The PDK used here is ASAP7 with modified .lib files: the timing, capacitance and power values were changed, while the .lef, .gds and wire RC files are unchanged. All results below are for the modified .lib, and differ from what the original PDK gives.

`src/rtl/fp_sub_arb_pkg.sv`:
```
// fp_sub_arb_pkg: shared types and helpers for the FP32 subtract-core arbiter.
//   FP32_W          operand / result width
//   DEF_SUB_LATENCY default latency of the shared subtract core
//   MAX_REQ         largest supported requester count
//   tag_t           in-flight tag {valid, requester id}
//   rr_pick         round-robin one-hot pick from a valid vector and pointer
package fp_sub_arb_pkg;

  localparam int unsigned FP32_W          = 32;
  localparam int unsigned DEF_SUB_LATENCY = 11;
  localparam int unsigned MAX_REQ         = 8;
  localparam int unsigned TAG_ID_W        = 3;

  // The id field is sized for the largest supported requester count so
  // one tag type serves every NUM_REQ setting.
  typedef struct packed {
    logic                valid;
    logic [TAG_ID_W-1:0] id;
  } tag_t;

  // First asserted bit at or after ptr, wrapping modulo n.
  function automatic logic [MAX_REQ-1:0] rr_pick(
    input logic [MAX_REQ-1:0]  valid,
    input logic [TAG_ID_W-1:0] ptr,
    input int unsigned         n
  );
    logic [MAX_REQ-1:0] g;
    logic               found;
    int unsigned        idx;
    g     = '0;
    found = 1'b0;
    for (int unsigned k = 0; k < MAX_REQ; k++) begin
      if (k < n) begin
        idx = (32'(ptr) + k) % n;
        if (!found && valid[idx[TAG_ID_W-1:0]]) begin
          g[idx[TAG_ID_W-1:0]] = 1'b1;
          found                = 1'b1;
        end
      end
    end
    return g;
  endfunction

endpackage

```
`src/rtl/fp_sub_tag_pipe.sv`:
```
// fp_sub_tag_pipe: DEPTH-deep shift register of tags running alongside the
// subtract core so each result can be routed back to its issuer.
//   clk, rst   clock, asynchronous active-high reset (clears all tags)
//   tag_in     tag entering stage 0
//   tag_out    tag at the last stage
//   any_valid  OR of all stage valid bits
module fp_sub_tag_pipe
  import fp_sub_arb_pkg::*;
#(
  parameter int unsigned DEPTH = DEF_SUB_LATENCY
) (
  input  logic clk,
  input  logic rst,
  input  tag_t tag_in,
  output tag_t tag_out,
  output logic any_valid
);

  tag_t stage [DEPTH];

  always_ff @(posedge clk or posedge rst) begin
    if (rst) begin
      for (int unsigned i = 0; i < DEPTH; i++) stage[i] <= '0;
    end else begin
      stage[0] <= tag_in;
      for (int unsigned i = 1; i < DEPTH; i++) stage[i] <= stage[i-1];
    end
  end

  always_comb begin
    any_valid = 1'b0;
    for (int unsigned i = 0; i < DEPTH; i++) any_valid = any_valid | stage[i].valid;
    tag_out = stage[DEPTH-1];
  end

endmodule

```
`src/rtl/fp_sub_arbiter.sv`:
```
// fp_sub_arbiter: round-robin sharing of one pipelined FP32 subtract core
// among NUM_REQ requesters; results return in issue order to the issuer.
//   clk, rst    clock, asynchronous active-high reset
//   req_valid   per-requester operand valid
//   req_ready   per-requester grant, one-hot or zero
//   req_a/req_b per-requester minuend/subtrahend, slice i = [32*i+31:32*i]
//   core_a/b    registered operands to the core
//   core_res    core result, SUB_LATENCY cycles after core_a/core_b
//   res_valid   one-hot result strobe; res_data registered result
//   busy        any operation in flight (issue reg, tag pipe, output stage)
// Optional (macro FP_SUB_ARB_STATS_EN):
//   grant_cnt   per-requester saturating accept counters, 16 bits each
//   stall_cnt   saturating count of cycles with a valid requester not granted
module fp_sub_arbiter
  import fp_sub_arb_pkg::*;
#(
  parameter int unsigned NUM_REQ     = 4,
  parameter int unsigned SUB_LATENCY = DEF_SUB_LATENCY,
  parameter int unsigned ID_W        = $clog2(NUM_REQ)
) (
  input  logic                        clk,
  input  logic                        rst,
  input  logic [NUM_REQ-1:0]          req_valid,
  output logic [NUM_REQ-1:0]          req_ready,
  input  logic [NUM_REQ*FP32_W-1:0]   req_a,
  input  logic [NUM_REQ*FP32_W-1:0]   req_b,
  output logic [FP32_W-1:0]           core_a,
  output logic [FP32_W-1:0]           core_b,
  input  logic [FP32_W-1:0]           core_res,
  output logic [NUM_REQ-1:0]          res_valid,
  output logic [FP32_W-1:0]           res_data,
  output logic                        busy
`ifdef FP_SUB_ARB_STATS_EN
  ,
  output logic [NUM_REQ*16-1:0]       grant_cnt,
  output logic [15:0]                 stall_cnt
`endif
);

  logic [ID_W-1:0]    ptr;
  logic [MAX_REQ-1:0] valid_ext;
  logic [MAX_REQ-1:0] pick;
  logic [NUM_REQ-1:0] grant;
  logic [ID_W-1:0]    win_id;
  logic               accept;
  tag_t               issue_tag;
  tag_t               last_tag;
  logic               pipe_any;
  logic               unused_pick;

  // Grant is forced low during reset so req_ready reads 0 while rst is held.
  always_comb begin
    valid_ext              = '0;
    valid_ext[NUM_REQ-1:0] = req_valid;
    pick                   = rr_pick(valid_ext, TAG_ID_W'(ptr), NUM_REQ);
    grant                  = rst ? '0 : pick[NUM_REQ-1:0];
    accept                 = |grant;
    win_id                 = '0;
    for (int unsigned i = 0; i < NUM_REQ; i++) begin
      if (grant[i]) win_id = ID_W'(i);
    end
  end

  assign unused_pick = ^pick;
  assign req_ready   = grant;

  // Issue stage: operands and their tag are registered together, so the tag
  // pipe lines up with the core input and the result lands SUB_LATENCY+1
  // edges after the accept.
  always_ff @(posedge clk or posedge rst) begin
    if (rst) begin
      ptr       <= '0;
      core_a    <= '0;
      core_b    <= '0;
      issue_tag <= '0;
    end else if (accept) begin
      ptr       <= (win_id == ID_W'(NUM_REQ - 1)) ? '0 : win_id + 1'b1;
      core_a    <= req_a[win_id*FP32_W +: FP32_W];
      core_b    <= req_b[win_id*FP32_W +: FP32_W];
      issue_tag <= '{valid: 1'b1, id: TAG_ID_W'(win_id)};
    end else begin
      issue_tag <= '0;
    end
  end

  fp_sub_tag_pipe #(
    .DEPTH (SUB_LATENCY)
  ) u_tag_pipe (
    .clk       (clk),
    .rst       (rst),
    .tag_in    (issue_tag),
    .tag_out   (last_tag),
    .any_valid (pipe_any)
  );

  always_ff @(posedge clk or posedge rst) begin
    if (rst) begin
      res_valid <= '0;
      res_data  <= '0;
    end else begin
      for (int unsigned i = 0; i < NUM_REQ; i++) begin
        res_valid[i] <= last_tag.valid && (last_tag.id == TAG_ID_W'(i));
      end
      if (last_tag.valid) res_data <= core_res;
    end
  end

  assign busy = issue_tag.valid | pipe_any | (|res_valid);

`ifdef FP_SUB_ARB_STATS_EN
  always_ff @(posedge clk or posedge rst) begin
    if (rst) begin
      grant_cnt <= '0;
      stall_cnt <= '0;
    end else begin
      for (int unsigned i = 0; i < NUM_REQ; i++) begin
        if (grant[i] && (grant_cnt[i*16 +: 16] != 16'hFFFF))
          grant_cnt[i*16 +: 16] <= grant_cnt[i*16 +: 16] + 16'd1;
      end
      if ((|(req_valid & ~grant)) && (stall_cnt != '1))
        stall_cnt <= stall_cnt + 16'd1;
    end
  end
`endif

endmodule

```
`config.mk`:
```
export PLATFORM = asap7
export DESIGN_NAME = fp_sub_arbiter
export DESIGN_NICKNAME = d
export VERILOG_FILES = /design/src/rtl/fp_sub_arb_pkg.sv /design/src/rtl/fp_sub_tag_pipe.sv /design/src/rtl/fp_sub_arbiter.sv
export SDC_FILE = /design/constraint.sdc
export NUM_CORES = 1
export LEC_CHECK = 0
export ABC_AREA = 0
export ABC_CLOCK_PERIOD_IN_PS = 730
export BUFFER_PORTS_ARGS = -buffer_cell BUFx2_ASAP7_75t_R
export CORE_MARGIN = 1
export CORE_UTILIZATION = 53
export CORNER = TC
export DETAILED_ROUTE_END_ITERATION = 10
export GPL_TIMING_DRIVEN = 0
export HOLD_SLACK_MARGIN = 15.0
export PLACE_DENSITY = 0.95
export SYNTH_ARGS = -nofsm -noshare
export SYNTH_HDL_FRONTEND = slang
export SYNTH_SLANG_ARGS = --single-unit
export TC_NLDM_LIB_FILES = /design/modified/asap7sc7p5t_AO_RVT_TT_nldm_211120.lib /design/modified/asap7sc7p5t_INVBUF_RVT_TT_nldm_220122.lib /design/modified/asap7sc7p5t_OA_RVT_TT_nldm_211120.lib /design/modified/asap7sc7p5t_SIMPLE_RVT_TT_nldm_211120.lib /design/modified/asap7sc7p5t_SEQ_RVT_TT_nldm_220123.lib
```
`constraint.sdc`:
```
# times in ps, capacitances in fF
create_clock -name clk -period 730 [get_ports clk]
set_clock_uncertainty 15 [all_clocks]
set_input_delay 109.5 -clock clk [delete_from_list [all_inputs] [get_ports clk]]
set_output_delay 109.5 -clock clk [all_outputs]
set_load 5 [all_outputs]
```
`asap7_excerpts/config.mk`:
```
# From asap7/config.mk (excerpt)
# The design's config.mk overrides what is set with ?=.
export DONT_USE_CELLS          = *x1p*_ASAP7* *xp*_ASAP7*
export DONT_USE_CELLS          += SDF* ICG*
export IO_PLACER_H             ?= M4
export IO_PLACER_V             ?= M5
export PLACE_DENSITY ?= 0.60
export MIN_ROUTING_LAYER       ?= M2
export MIN_CLK_ROUTING_LAYER   ?= M4
export MAX_ROUTING_LAYER       ?= M7
```
`asap7_excerpts/tech.lef`:
```
# From asap7/lef/asap7_tech_1x_201209.lef (excerpt)
LAYER M1
  TYPE ROUTING ;
  DIRECTION VERTICAL ;
  PITCH 0.036 ;
  WIDTH 0.018 ;
END M1
LAYER M2
  TYPE ROUTING ;
  DIRECTION HORIZONTAL ;
  WIDTH 0.018 ;
  PITCH 0.045 0.036 ;
END M2
LAYER M3
  TYPE ROUTING ;
  DIRECTION VERTICAL ;
  PITCH 0.036 ;
  WIDTH 0.018 ;
END M3
LAYER M4
  TYPE ROUTING ;
  DIRECTION HORIZONTAL ;
  PITCH 0.048 ;
  WIDTH 0.024 ;
END M4
LAYER M5
  TYPE ROUTING ;
  DIRECTION VERTICAL ;
  PITCH 0.048 ;
  WIDTH 0.024 ;
END M5
LAYER M6
  TYPE ROUTING ;
  DIRECTION HORIZONTAL ;
  PITCH 0.064 ;
  WIDTH 0.032 ;
END M6
LAYER M7
  TYPE ROUTING ;
  DIRECTION VERTICAL ;
  PITCH 0.064 ;
  WIDTH 0.032 ;
  TYPE ROUTING ;
  DIRECTION VERTICAL ;
END M7
# From asap7/lef/asap7sc7p5t_28_R_1x_220121a.lef (excerpt)
SITE asap7sc7p5t
  CLASS CORE ;
  SIZE 0.054 BY 0.270 ;
END asap7sc7p5t
```
`asap7_excerpts/setRC.tcl`:
```
# From asap7/setRC.tcl (excerpt)
# Resistance in kohm and capacitance in fF, per um of wire. Final timing uses extracted values instead.
set_layer_rc -layer M2 -resistance 4.62311E-02 -capacitance 1.84542E-01
set_layer_rc -layer M3 -resistance 3.63251E-02 -capacitance 1.53955E-01
set_layer_rc -layer M4 -resistance 2.03083E-02 -capacitance 1.89434E-01
set_layer_rc -layer M5 -resistance 1.93005E-02 -capacitance 1.71593E-01
set_layer_rc -layer M6 -resistance 1.18619E-02 -capacitance 1.76146E-01
set_layer_rc -layer M7 -resistance 1.25311E-02 -capacitance 1.47030E-01
set_wire_rc -signal -resistance 3.23151E-02 -capacitance 1.73323E-01
set_wire_rc -clock -resistance 5.13971E-02 -capacitance 1.44549E-01
```
`asap7_excerpts/modified/cells.lib`:
```
/* modified .lib (not the original values) */
/* An excerpt, not the whole library; the values are the modified ones that the flow read. It holds,
   for a selection of cell families, the type with the most instances after synthesis. It also
   covers part of the worst setup path after layout. Delay tables are given for some arcs of that
   path, cut to the rows and columns near its slews and loads. Further tables are examples, with
   their first few index points only. Units and nominal conditions, the same in each file, are given
   once. Other cells, attributes and tables are omitted. */
/* /design/modified/asap7sc7p5t_AO_RVT_TT_nldm_211120.lib (modified) */
library (asap7sc7p5t_AO_RVT_TT_nldm_211120) {
  delay_model : table_lookup;
  capacitive_load_unit (1,ff);
  leakage_power_unit : "1pW";
  time_unit : "1ps";
  voltage_unit : "1V";
  nom_voltage : 0.7;
  lu_table_template (delay_template_7x7_x1) {
    variable_1 : input_net_transition;
    variable_2 : total_output_net_capacitance;
  }
  power_lut_template (power_template_7x7_x1) {
    variable_1 : input_transition_time;
    variable_2 : total_output_net_capacitance;
  }
  cell (AO21x1_ASAP7_75t_R) {
    area : 0.08748;
    pin (Y) {
      direction : output;
      function : "(A1 * A2) + (B)";
      max_capacitance : 46.08;
      timing () {
        related_pin : "A1";
        timing_sense : positive_unate;
        timing_type : combinational;
        cell_rise (delay_template_7x7_x1) {
          index_1 ("10, 20");
          index_2 ("0.72, 1.44, 2.88");
          values ( \
            "17.4083, 20.6107, 26.4272", \
            "19.4007, 22.6064, 28.4348" \
          );
        }
      }
    }
    pin (A1) {
      direction : input;
      capacitance : 0.583826;
    }
    pin (A2) {
      direction : input;
      capacitance : 0.598521;
    }
    pin (B) {
      direction : input;
      capacitance : 0.599274;
    }
  }
  cell (AO221x1_ASAP7_75t_R) {
    area : 0.1458;
    leakage_power () {
      value : 78.9276;
    }
    pin (Y) {
      direction : output;
      function : "(A1 * A2) + (B1 * B2) + (C)";
      max_capacitance : 46.08;
      internal_power () {
        related_pin : "C";
        when : "(!A1 * !A2 * !B1 * !B2)";
        rise_power (power_template_7x7_x1) {
          index_1 ("5, 10");
          index_2 ("0.72, 1.44");
          values ( \
            "0.0742683, 0.0772545", \
            "0.0724839, 0.075342" \
          );
        }
      }
    }
    pin (A1) {
      direction : input;
      capacitance : 0.495506;
    }
    pin (A2) {
      direction : input;
      capacitance : 0.459486;
    }
    pin (B1) {
      direction : input;
      capacitance : 0.543728;
    }
    pin (B2) {
      direction : input;
      capacitance : 0.509202;
    }
    pin (C) {
      direction : input;
      capacitance : 0.505741;
    }
  }
  cell (AOI211x1_ASAP7_75t_R) {
    area : 0.17496;
    pin (Y) {
      direction : output;
      function : "(!A1 * !B * !C) + (!A2 * !B * !C)";
      max_capacitance : 46.08;
      timing () {
        related_pin : "A2";
        timing_sense : negative_unate;
        timing_type : combinational;
        cell_fall (delay_template_7x7_x1) {
          index_1 ("20, 40");
          index_2 ("0.72, 1.44, 2.88");
          values ( \
            "18.8988, 23.0227, 31.2076", \
            "24.429, 29.4347, 37.6384" \
          );
        }
      }
    }
    pin (A1) {
      direction : input;
      capacitance : 0.86242;
    }
    pin (A2) {
      direction : input;
      capacitance : 0.950311;
    }
    pin (B) {
      direction : input;
      capacitance : 0.924706;
    }
    pin (C) {
      direction : input;
      capacitance : 1.0124;
    }
  }
}
/* /design/modified/asap7sc7p5t_INVBUF_RVT_TT_nldm_220122.lib (modified) */
library (asap7sc7p5t_INVBUF_RVT_TT_nldm_211120) {
  lu_table_template (delay_template_7x7_x1) {
    variable_1 : input_net_transition;
    variable_2 : total_output_net_capacitance;
  }
  cell (BUFx2_ASAP7_75t_R) {
    area : 0.0729;
    leakage_power () {
      value : 95.4982;
    }
    pin (Y) {
      direction : output;
      function : "A";
      max_capacitance : 92.16;
      timing () {
        related_pin : "A";
        timing_sense : positive_unate;
        timing_type : combinational;
        cell_fall (delay_template_7x7_x1) {
          index_1 ("5, 10, 20, 40, 80, 160");
          index_2 ("2.88, 5.76, 11.52, 23.04");
          values ( \
            "16.999, 21.1566, 28.8024, 43.682", \
            "18.3475, 22.5056, 30.1518, 45.0587", \
            "21.1871, 25.2922, 33.019, 47.9186", \
            "26.4031, 30.5775, 38.2545, 53.0878", \
            "33.6103, 37.9996, 45.7595, 60.7214", \
            "43.6118, 48.3191, 56.275, 71.2197" \
          );
        }
      }
    }
    pin (A) {
      direction : input;
      capacitance : 0.566336;
    }
  }
  cell (BUFx3_ASAP7_75t_R) {
    area : 0.08748;
    pin (Y) {
      direction : output;
      function : "A";
      max_capacitance : 92.16;
      timing () {
        related_pin : "A";
        timing_sense : positive_unate;
        timing_type : combinational;
        cell_fall (delay_template_7x7_x1) {
          index_1 ("10, 20, 40, 80");
          index_2 ("5.76, 11.52");
          values ( \
            "19.2156, 24.487", \
            "22.0985, 27.2361", \
            "27.1901, 32.4811", \
            "34.2805, 39.7525" \
          );
        }
      }
    }
    pin (A) {
      direction : input;
      capacitance : 0.667365;
    }
  }
  cell (INVx1_ASAP7_75t_R) {
    area : 0.04374;
    leakage_power () {
      value : 24.5562;
    }
    pin (Y) {
      direction : output;
      function : "!A";
      max_capacitance : 46.08;
      timing () {
        related_pin : "A";
        timing_sense : negative_unate;
        timing_type : combinational;
        cell_rise (delay_template_7x7_x1) {
          index_1 ("20, 40");
          index_2 ("0.72, 1.44, 2.88");
          values ( \
            "6.95592, 9.16116, 12.6988", \
            "9.41394, 12.4192, 16.9417" \
          );
        }
      }
    }
    pin (A) {
      direction : input;
      capacitance : 0.588932;
    }
  }
}
/* /design/modified/asap7sc7p5t_OA_RVT_TT_nldm_211120.lib (modified) */
library (asap7sc7p5t_OA_RVT_TT_nldm_211120) {
  lu_table_template (delay_template_7x7_x1) {
    variable_1 : input_net_transition;
    variable_2 : total_output_net_capacitance;
  }
  cell (OA21x2_ASAP7_75t_R) {
    area : 0.10206;
    leakage_power () {
      value : 94.2457;
    }
    pin (Y) {
      direction : output;
      function : "(A1 * B) + (A2 * B)";
      max_capacitance : 92.16;
      timing () {
        related_pin : "A1";
        timing_sense : positive_unate;
        timing_type : combinational;
        cell_rise (delay_template_7x7_x1) {
          index_1 ("5, 10");
          index_2 ("1.44, 2.88, 5.76");
          values ( \
            "10.9381, 12.8506, 16.17", \
            "11.7268, 13.638, 16.9532" \
          );
        }
      }
    }
    pin (A1) {
      direction : input;
      capacitance : 0.565778;
    }
    pin (A2) {
      direction : input;
      capacitance : 0.596589;
    }
    pin (B) {
      direction : input;
      capacitance : 0.584107;
    }
  }
}
/* /design/modified/asap7sc7p5t_SIMPLE_RVT_TT_nldm_211120.lib (modified) */
library (asap7sc7p5t_SIMPLE_RVT_TT_nldm_211120) {
  lu_table_template (delay_template_7x7_x1) {
    variable_1 : input_net_transition;
    variable_2 : total_output_net_capacitance;
  }
  power_lut_template (power_template_7x7_x1) {
    variable_1 : input_transition_time;
    variable_2 : total_output_net_capacitance;
  }
  cell (AND2x2_ASAP7_75t_R) {
    area : 0.08748;
    leakage_power () {
      value : 91.3695;
    }
    pin (Y) {
      direction : output;
      function : "(A * B)";
      max_capacitance : 92.16;
      timing () {
        related_pin : "A";
        timing_sense : positive_unate;
        timing_type : combinational;
        cell_rise (delay_template_7x7_x1) {
          index_1 ("5, 10, 20");
          index_2 ("1.44, 2.88");
          values ( \
            "13.5389, 16.0355", \
            "14.3828, 16.8719", \
            "15.9913, 18.4761" \
          );
        }
      }
      internal_power () {
        related_pin : "B";
        rise_power (power_template_7x7_x1) {
          index_1 ("5, 10, 20");
          index_2 ("1.44, 2.88, 5.76");
          values ( \
            "0.131323, 0.137268, 0.143356", \
            "0.128786, 0.134666, 0.140894", \
            "0.124217, 0.12763, 0.13306" \
          );
        }
      }
    }
    pin (A) {
      direction : input;
      capacitance : 0.41566;
    }
    pin (B) {
      direction : input;
      capacitance : 0.452637;
    }
  }
  cell (NAND2x1_ASAP7_75t_R) {
    area : 0.08748;
    leakage_power () {
      value : 50.1795;
    }
    pin (Y) {
      direction : output;
      function : "(!A) + (!B)";
      max_capacitance : 46.08;
      timing () {
        related_pin : "A";
        timing_sense : negative_unate;
        timing_type : combinational;
        cell_rise (delay_template_7x7_x1) {
          index_1 ("5, 10, 20");
          index_2 ("0.72, 1.44, 2.88");
          values ( \
            "5.39609, 6.93748, 9.94386", \
            "6.2881, 7.88008, 10.8764", \
            "8.19036, 9.75234, 12.7858" \
          );
        }
      }
    }
    pin (A) {
      direction : input;
      capacitance : 0.81195;
    }
    pin (B) {
      direction : input;
      capacitance : 0.812071;
    }
  }
  cell (NOR2x1_ASAP7_75t_R) {
    area : 0.08748;
    leakage_power () {
      value : 59.9058;
    }
    pin (Y) {
      direction : output;
      function : "(!A * !B)";
      max_capacitance : 46.08;
      timing () {
        related_pin : "A";
        timing_sense : negative_unate;
        timing_type : combinational;
        cell_rise (delay_template_7x7_x1) {
          index_1 ("5, 10, 20");
          index_2 ("0.72, 1.44");
          values ( \
            "7.40693, 9.64603", \
            "8.60691, 10.8637", \
            "10.5121, 13.0233" \
          );
        }
      }
    }
    pin (A) {
      direction : input;
      capacitance : 0.851156;
    }
    pin (B) {
      direction : input;
      capacitance : 0.864603;
    }
  }
  cell (OR3x1_ASAP7_75t_R) {
    area : 0.08748;
    leakage_power () {
      value : 100.762;
    }
    pin (Y) {
      direction : output;
      function : "(A) + (B) + (C)";
      max_capacitance : 46.08;
      timing () {
        related_pin : "A";
        timing_sense : positive_unate;
        timing_type : combinational;
        cell_rise (delay_template_7x7_x1) {
          index_1 ("5, 10, 20");
          index_2 ("0.72, 1.44, 2.88");
          values ( \
            "7.18454, 8.8371, 11.9776", \
            "8.08942, 9.73885, 12.8843", \
            "9.64192, 11.2953, 14.4442" \
          );
        }
      }
    }
    pin (A) {
      direction : input;
      capacitance : 0.449547;
    }
    pin (B) {
      direction : input;
      capacitance : 0.420327;
    }
    pin (C) {
      direction : input;
      capacitance : 0.420544;
    }
  }
  cell (TIEHIx1_ASAP7_75t_R) {
    area : 0.04374;
    leakage_power () {
      value : 0.78915;
    }
    pin (H) {
      direction : output;
      function : "1";
    }
  }
}
/* /design/modified/asap7sc7p5t_SEQ_RVT_TT_nldm_220123.lib (modified) */
library (asap7sc7p5t_SEQ_RVT_TT_nldm_220123) {
  lu_table_template (delay_template_7x7) {
    variable_1 : input_net_transition;
    variable_2 : total_output_net_capacitance;
  }
  power_lut_template (passive_power_template_7x1) {
    variable_1 : input_transition_time;
  }
  cell (DFFASRHQNx1_ASAP7_75t_R) {
    area : 0.37908;
    leakage_power () {
      value : 288.555;
    }
    pin (QN) {
      direction : output;
      function : "IQN";
      max_capacitance : 46.08;
      timing () {
        related_pin : "CLK";
        timing_sense : non_unate;
        timing_type : rising_edge;
        cell_fall (delay_template_7x7) {
          index_1 ("5, 10, 20");
          index_2 ("0.72, 1.44, 2.88");
          values ( \
            "36.6214, 40.6931, 47.0513", \
            "37.8195, 41.9005, 48.2618", \
            "40.1696, 44.2518, 50.6143" \
          );
        }
      }
    }
    pin (CLK) {
      direction : input;
      capacitance : 0.486044;
      internal_power () {
        when : "(!D * !RESETN * !SETN * !QN)";
        rise_power (passive_power_template_7x1) {
          index_1 ("5, 10, 20");
          values ( \
            "0.157538, 0.155824, 0.152945" \
          );
        }
      }
    }
    pin (D) {
      direction : input;
      capacitance : 0.589763;
    }
    pin (RESETN) {
      direction : input;
      capacitance : 0.776779;
    }
    pin (SETN) {
      direction : input;
      capacitance : 1.13342;
    }
    ff (IQN,IQNN) {
      clear : "!SETN";
      clocked_on : "CLK";
      next_state : "!D";
      preset : "!RESETN";
    }
  }
}
```
The following results are with the modified .lib, not the original.
The excerpt's cells in the synthesized netlist
instances and area
  cell type                      number  total area (um2)
  INVx1                          143     6.255
  DFFASRHQNx1                    138     52.313
  AND2x2                         100     8.748
  OA21x2                         67      6.838
  NAND2x1                        65      5.686
  AO221x1                        64      9.331
  BUFx2                          51      3.718
  AO21x1                         38      3.324
  BUFx3                          3       0.262
  NOR2x1                         2       0.175
  OR3x1                          2       0.175
  AOI211x1                       1       0.175
  TIEHIx1                        1       0.044
  types not in the excerpt (14)  92      17.598
  all cells                      767     114.643

Slew, load and delay along the final worst setup path
With extracted wires. A load is pins plus wire; the timer also models wire resistance, so a delay can differ from the table's value at that load.

start of the path
  kind = register to output
  launch clock arrival = 66.2 ps

arcs
  cell type    arc      edge in and out  wire delay to the input (ps)  input slew (ps)  fanout  load capacitance (fF)  cell delay (ps)
  DFFASRHQNx1  CLK->QN  rise->fall       0.0                           14.3             1       0.68                   38.6
  BUFx3        A->Y     fall->fall       0.0                           14.3             9       8.85                   22.2
  INVx1        A->Y     fall->rise       1.2                           21.5             3       1.89                   10.5
  AO21x1       A1->Y    rise->rise       0.2                           13.2             2       2.32                   24.7
  AOI211x1     A2->Y    rise->fall       0.1                           24.5             3       2.43                   29.9
  BUFx2        A->Y     fall->fall       0.4                           41.5             10      7.68                   32.8
  BUFx3        A->Y     fall->fall       1.1                           26.0             10      7.61                   24.8
  BUFx2        A->Y     fall->fall       1.3                           18.7             1       5.19                   23.9

at the end point
  arrival time = 278.4 ps
  data required time = 605.5 ps
  slack = 327.1 ps

The following results are with the modified .lib, not the original.
==> results.md <==
* CTS tree: done
* Clock latency on the worst-skew pair at 66 ps
* Power Density at 4420 nW/µm²
* R2r setup slk at 475 ps
* R2r startpoint: ptr[0]$_DFFE_PP0P_
* All-Layer GR Usage at 13.9%
* End of the worst hold path: u_tag_pipe.stage[11]$_DFF_PP0_
* Layout area overhead at 40.2%
* Hold/Removal Path Class: reg2reg
* Reg-to-Reg End: core_b[18]$_DFFE_PP0P_
* Min cycle time layout at 403 ps
* # H-tree levels at 4
* Gr ovfl total at 0
* Post_cts resized at 0
* Vias per inst at 6.78
* Critical path data arrival time at 278 ps
* Yosys top cell by area: DFFASRHQNx1
* Drt total wl at 3300 µm
* Starting DRC count in detailed routing at 350
* Final-report setup violation count at 0
* Critical-path maximum fanout at 10
* Simple-gate share of the synthesized area at 14.0%
* Final antenna-violating net count at 0
* Share of the synthesized area in the top cell type at 45.6%
* Max IR drop VDD at 1.74 mV
* Die W at 16.7 µm
* Initial Util at 53.7%
* Actual slew at the worst max-slew pin at 155 ps
* Detailed Routing Iterations Pass 1 at 6
* Synth area leaders: DFFASRHQNx1 (46%), OA31x2 (12%), AO221x1 (8.1%)
* Root Driver: BUFx4
* Crit-path cells: BUFx3 > INVx1 > AO21x1 > AOI211x1 > BUFx2 > BUFx3 > BUFx2
* Top_reg_cell synth: DFFASRHQNx1
* Final instance area at 161 µm²
* Total die area at 279 µm²
* Routed wl M3 at 1470 µm
* Crit. End Element: output pin
* Crit Path Category: reg2out
* Peak Freq at 2480 MHz
* Clock slew at reported path FFs at 14 ps
* Largest family of logic cells by synthesized area: compound AO/OA/AOI/OAI gates
* Distinct cells, synth at 27
* WL per Instance at 2.27 µm
* FFs w/ async S/R, synth at 100%
* Nets@finish at 1625
* Final Cycle Share at 55.2%
* Post-synth top cells: INVx1 (143), DFFASRHQNx1 (138), AND2x2 (100)
* Largest net degree at the start of global routing at 77
* Post-route DRC at 0
* # rows at 54
* I/O Pins at 399
* Antenna cell count at 0
* Crit path max-delay cell type: DFFASRHQNx1
* Setup bufs post-CTS at 0
* Post-synthesis cell area at 115 µm²
* Vias in the first global route at 9661
* Placed inst area at 153 µm²
* CTS Sinks at 138
* XOR/XNOR share of the synthesized area at 0%
* TritonCTS Buffers at 17
* Buffers on Ports at 396
* P_leak at 79.3 nW
* Share of cells above drive strength 1 at 54.7%
* Flops & latches, synth at 138
* Die height at 16.7 µm
* HP Start: u_tag_pipe.stage[15]$_DFF_PP0_
* Rel. slew slack at 51.6%
* Count leader, synth: INVx1
* GPL Wtd Cong at 0.606
* Fraction of the mapped netlist area in compound gates at 30.4%
* Core Area at 213 µm²
* First-pass GRT wire length at 4900 µm
* Element type at the critical path start: flip-flop
* Number of synthesis warnings at 1
* Hold Fails Final Rpt at 0
* Max Cap Viol at 0
* Slowest stage delay, CP at 39 ps
* CTS max path bufs at 2
* CP Data Required Time at 606 ps
* Slew Viols, Final at 0
* Reg2reg path depth at 8
* Routed M4 length at 605 µm
* Wl on M2 at 910 µm
* Adder-Cell Fraction of Synth Area at 0%
* Setup TNS at 0 ps
* Hold Crit Depth at 1
* Status: complete, no violations
* Sequential element share of the synthesized area at 45.6%
* RSZ-0062 raised after global routing: false
* Hpwl dp at 2670 µm
* Syn Area/Cell at 0.149 µm²
* Post-synthesis cell count at 767
* Vias at 9846
stage by stage:
step / total power, mW / util, % / hold WS (ps) / std cells / worst slack (ps)
floorplan: 0.405 / - / 15.7 / 904 / 157
finish: 0.710 / 75.3 / 14.1 / 1452 / 327
global placement: 0.487 / 71.5 / 15.9 / 1408 / 63.8
global route: 0.733 / 75.3 / 16.2 / 1452 / 317
detailed placement: 0.492 / 71.8 / 15.9 / 1409 / 334
CTS: 0.710 / 75.3 / 15.2 / 1452 / 328
flip-flops by register name (all words and copies together) (netlist names):
name,flops
core_a,32
core_b,32
issue_tag,3
ptr,2
res_data,32
res_valid,4
u_tag_pipe.stage,30
u_tag_pipe.tag_out,3
metal layers:
layer | up-vias | global-route usage (%)
M1 | 3558 | -
M2 | 5065 | 25.6
M3 | 952 | 26.4
M4 | 269 | 8.98
M5 | 2 | 8.33
M6 | 0 | 0
M7 | - | 0
layout by cell type (no fill, tap or decap), types with 2 or more instances in the layout:
master / n
TIEHIx1: 138
DFFASRHQNx1: 138
AOI21x1: 4
AND3x1: 5
OAI21x1: 3
CKINVDCx8: 2
BUFx10: 17
BUFx12f: 3
OA21x2: 67
INVx1: 142
BUFx3: 3
AND4x1: 3
CKINVDCx5p33: 3
AO221x1: 64
BUFx2: 458
OA31x2: 64
AO21x1: 38
AND2x2: 100
AND5x1: 2
NAND2x1: 65
INVx6: 3
BUFx6f: 2
NOR2x1: 2
INVx8: 3
OR3x1: 2
report_power, final:
group	total (mW)	internal (mW)	switching, mW	leakage (nW)
clock network	0.214	0.0984	0.115	5.20
logic	0.321	0.123	0.198	49.6
registers	0.175	0.150	0.0258	24.5
worst max-delay path: cells and delay by family (launching register included):
family                 cells  cell delay, ps
AOI/OAI and AO/OA          2              55
buffers and inverters      5             114
DFF                        1              39
timing repair:
item | in CTS | in global routing
endpoints found under the setup margin | 0 | 0
hold buffers | 11 | 0
endpoints found under the hold margin | 11 | 0
worst max-delay path by stage:
stage	startpoint	end	slack [ps]
after CTS	ptr[1]$_DFFE_PP0P_	req_ready[1]	328
after floorplan	rst	req_ready[0]	157
final	ptr[1]$_DFFE_PP0P_	req_ready[1]	327
after global routing	ptr[1]$_DFFE_PP0P_	req_ready[1]	317
after global placement	rst	req_ready[0]	64
after detailed placement	req_valid[3]	req_ready[2]	334
layout make-up:
type	count	area, µm²
repair buffers	408	30.1
tie cells	138	6.04
multi-input cells	425	50.9
clock buffers	19	3.89
flip-flops and latches	138	52.3
clock inverters	13	2.90
well taps	108	3.15
fillers	1025	52.6
inverters	143	6.28
plain buffers	60	5.18
logic make-up (layout without fill, tap and decap cells):
logic type / count (synthesis) / in the layout
AO/OA/AOI/OAI: 244 / 244
buffers and inverters: 203 / 643
AND/OR/NAND/NOR: 181 / 181
flip-flops: 138 / 138
other: 1 / 138
Power figures use the tool's default switching activity.
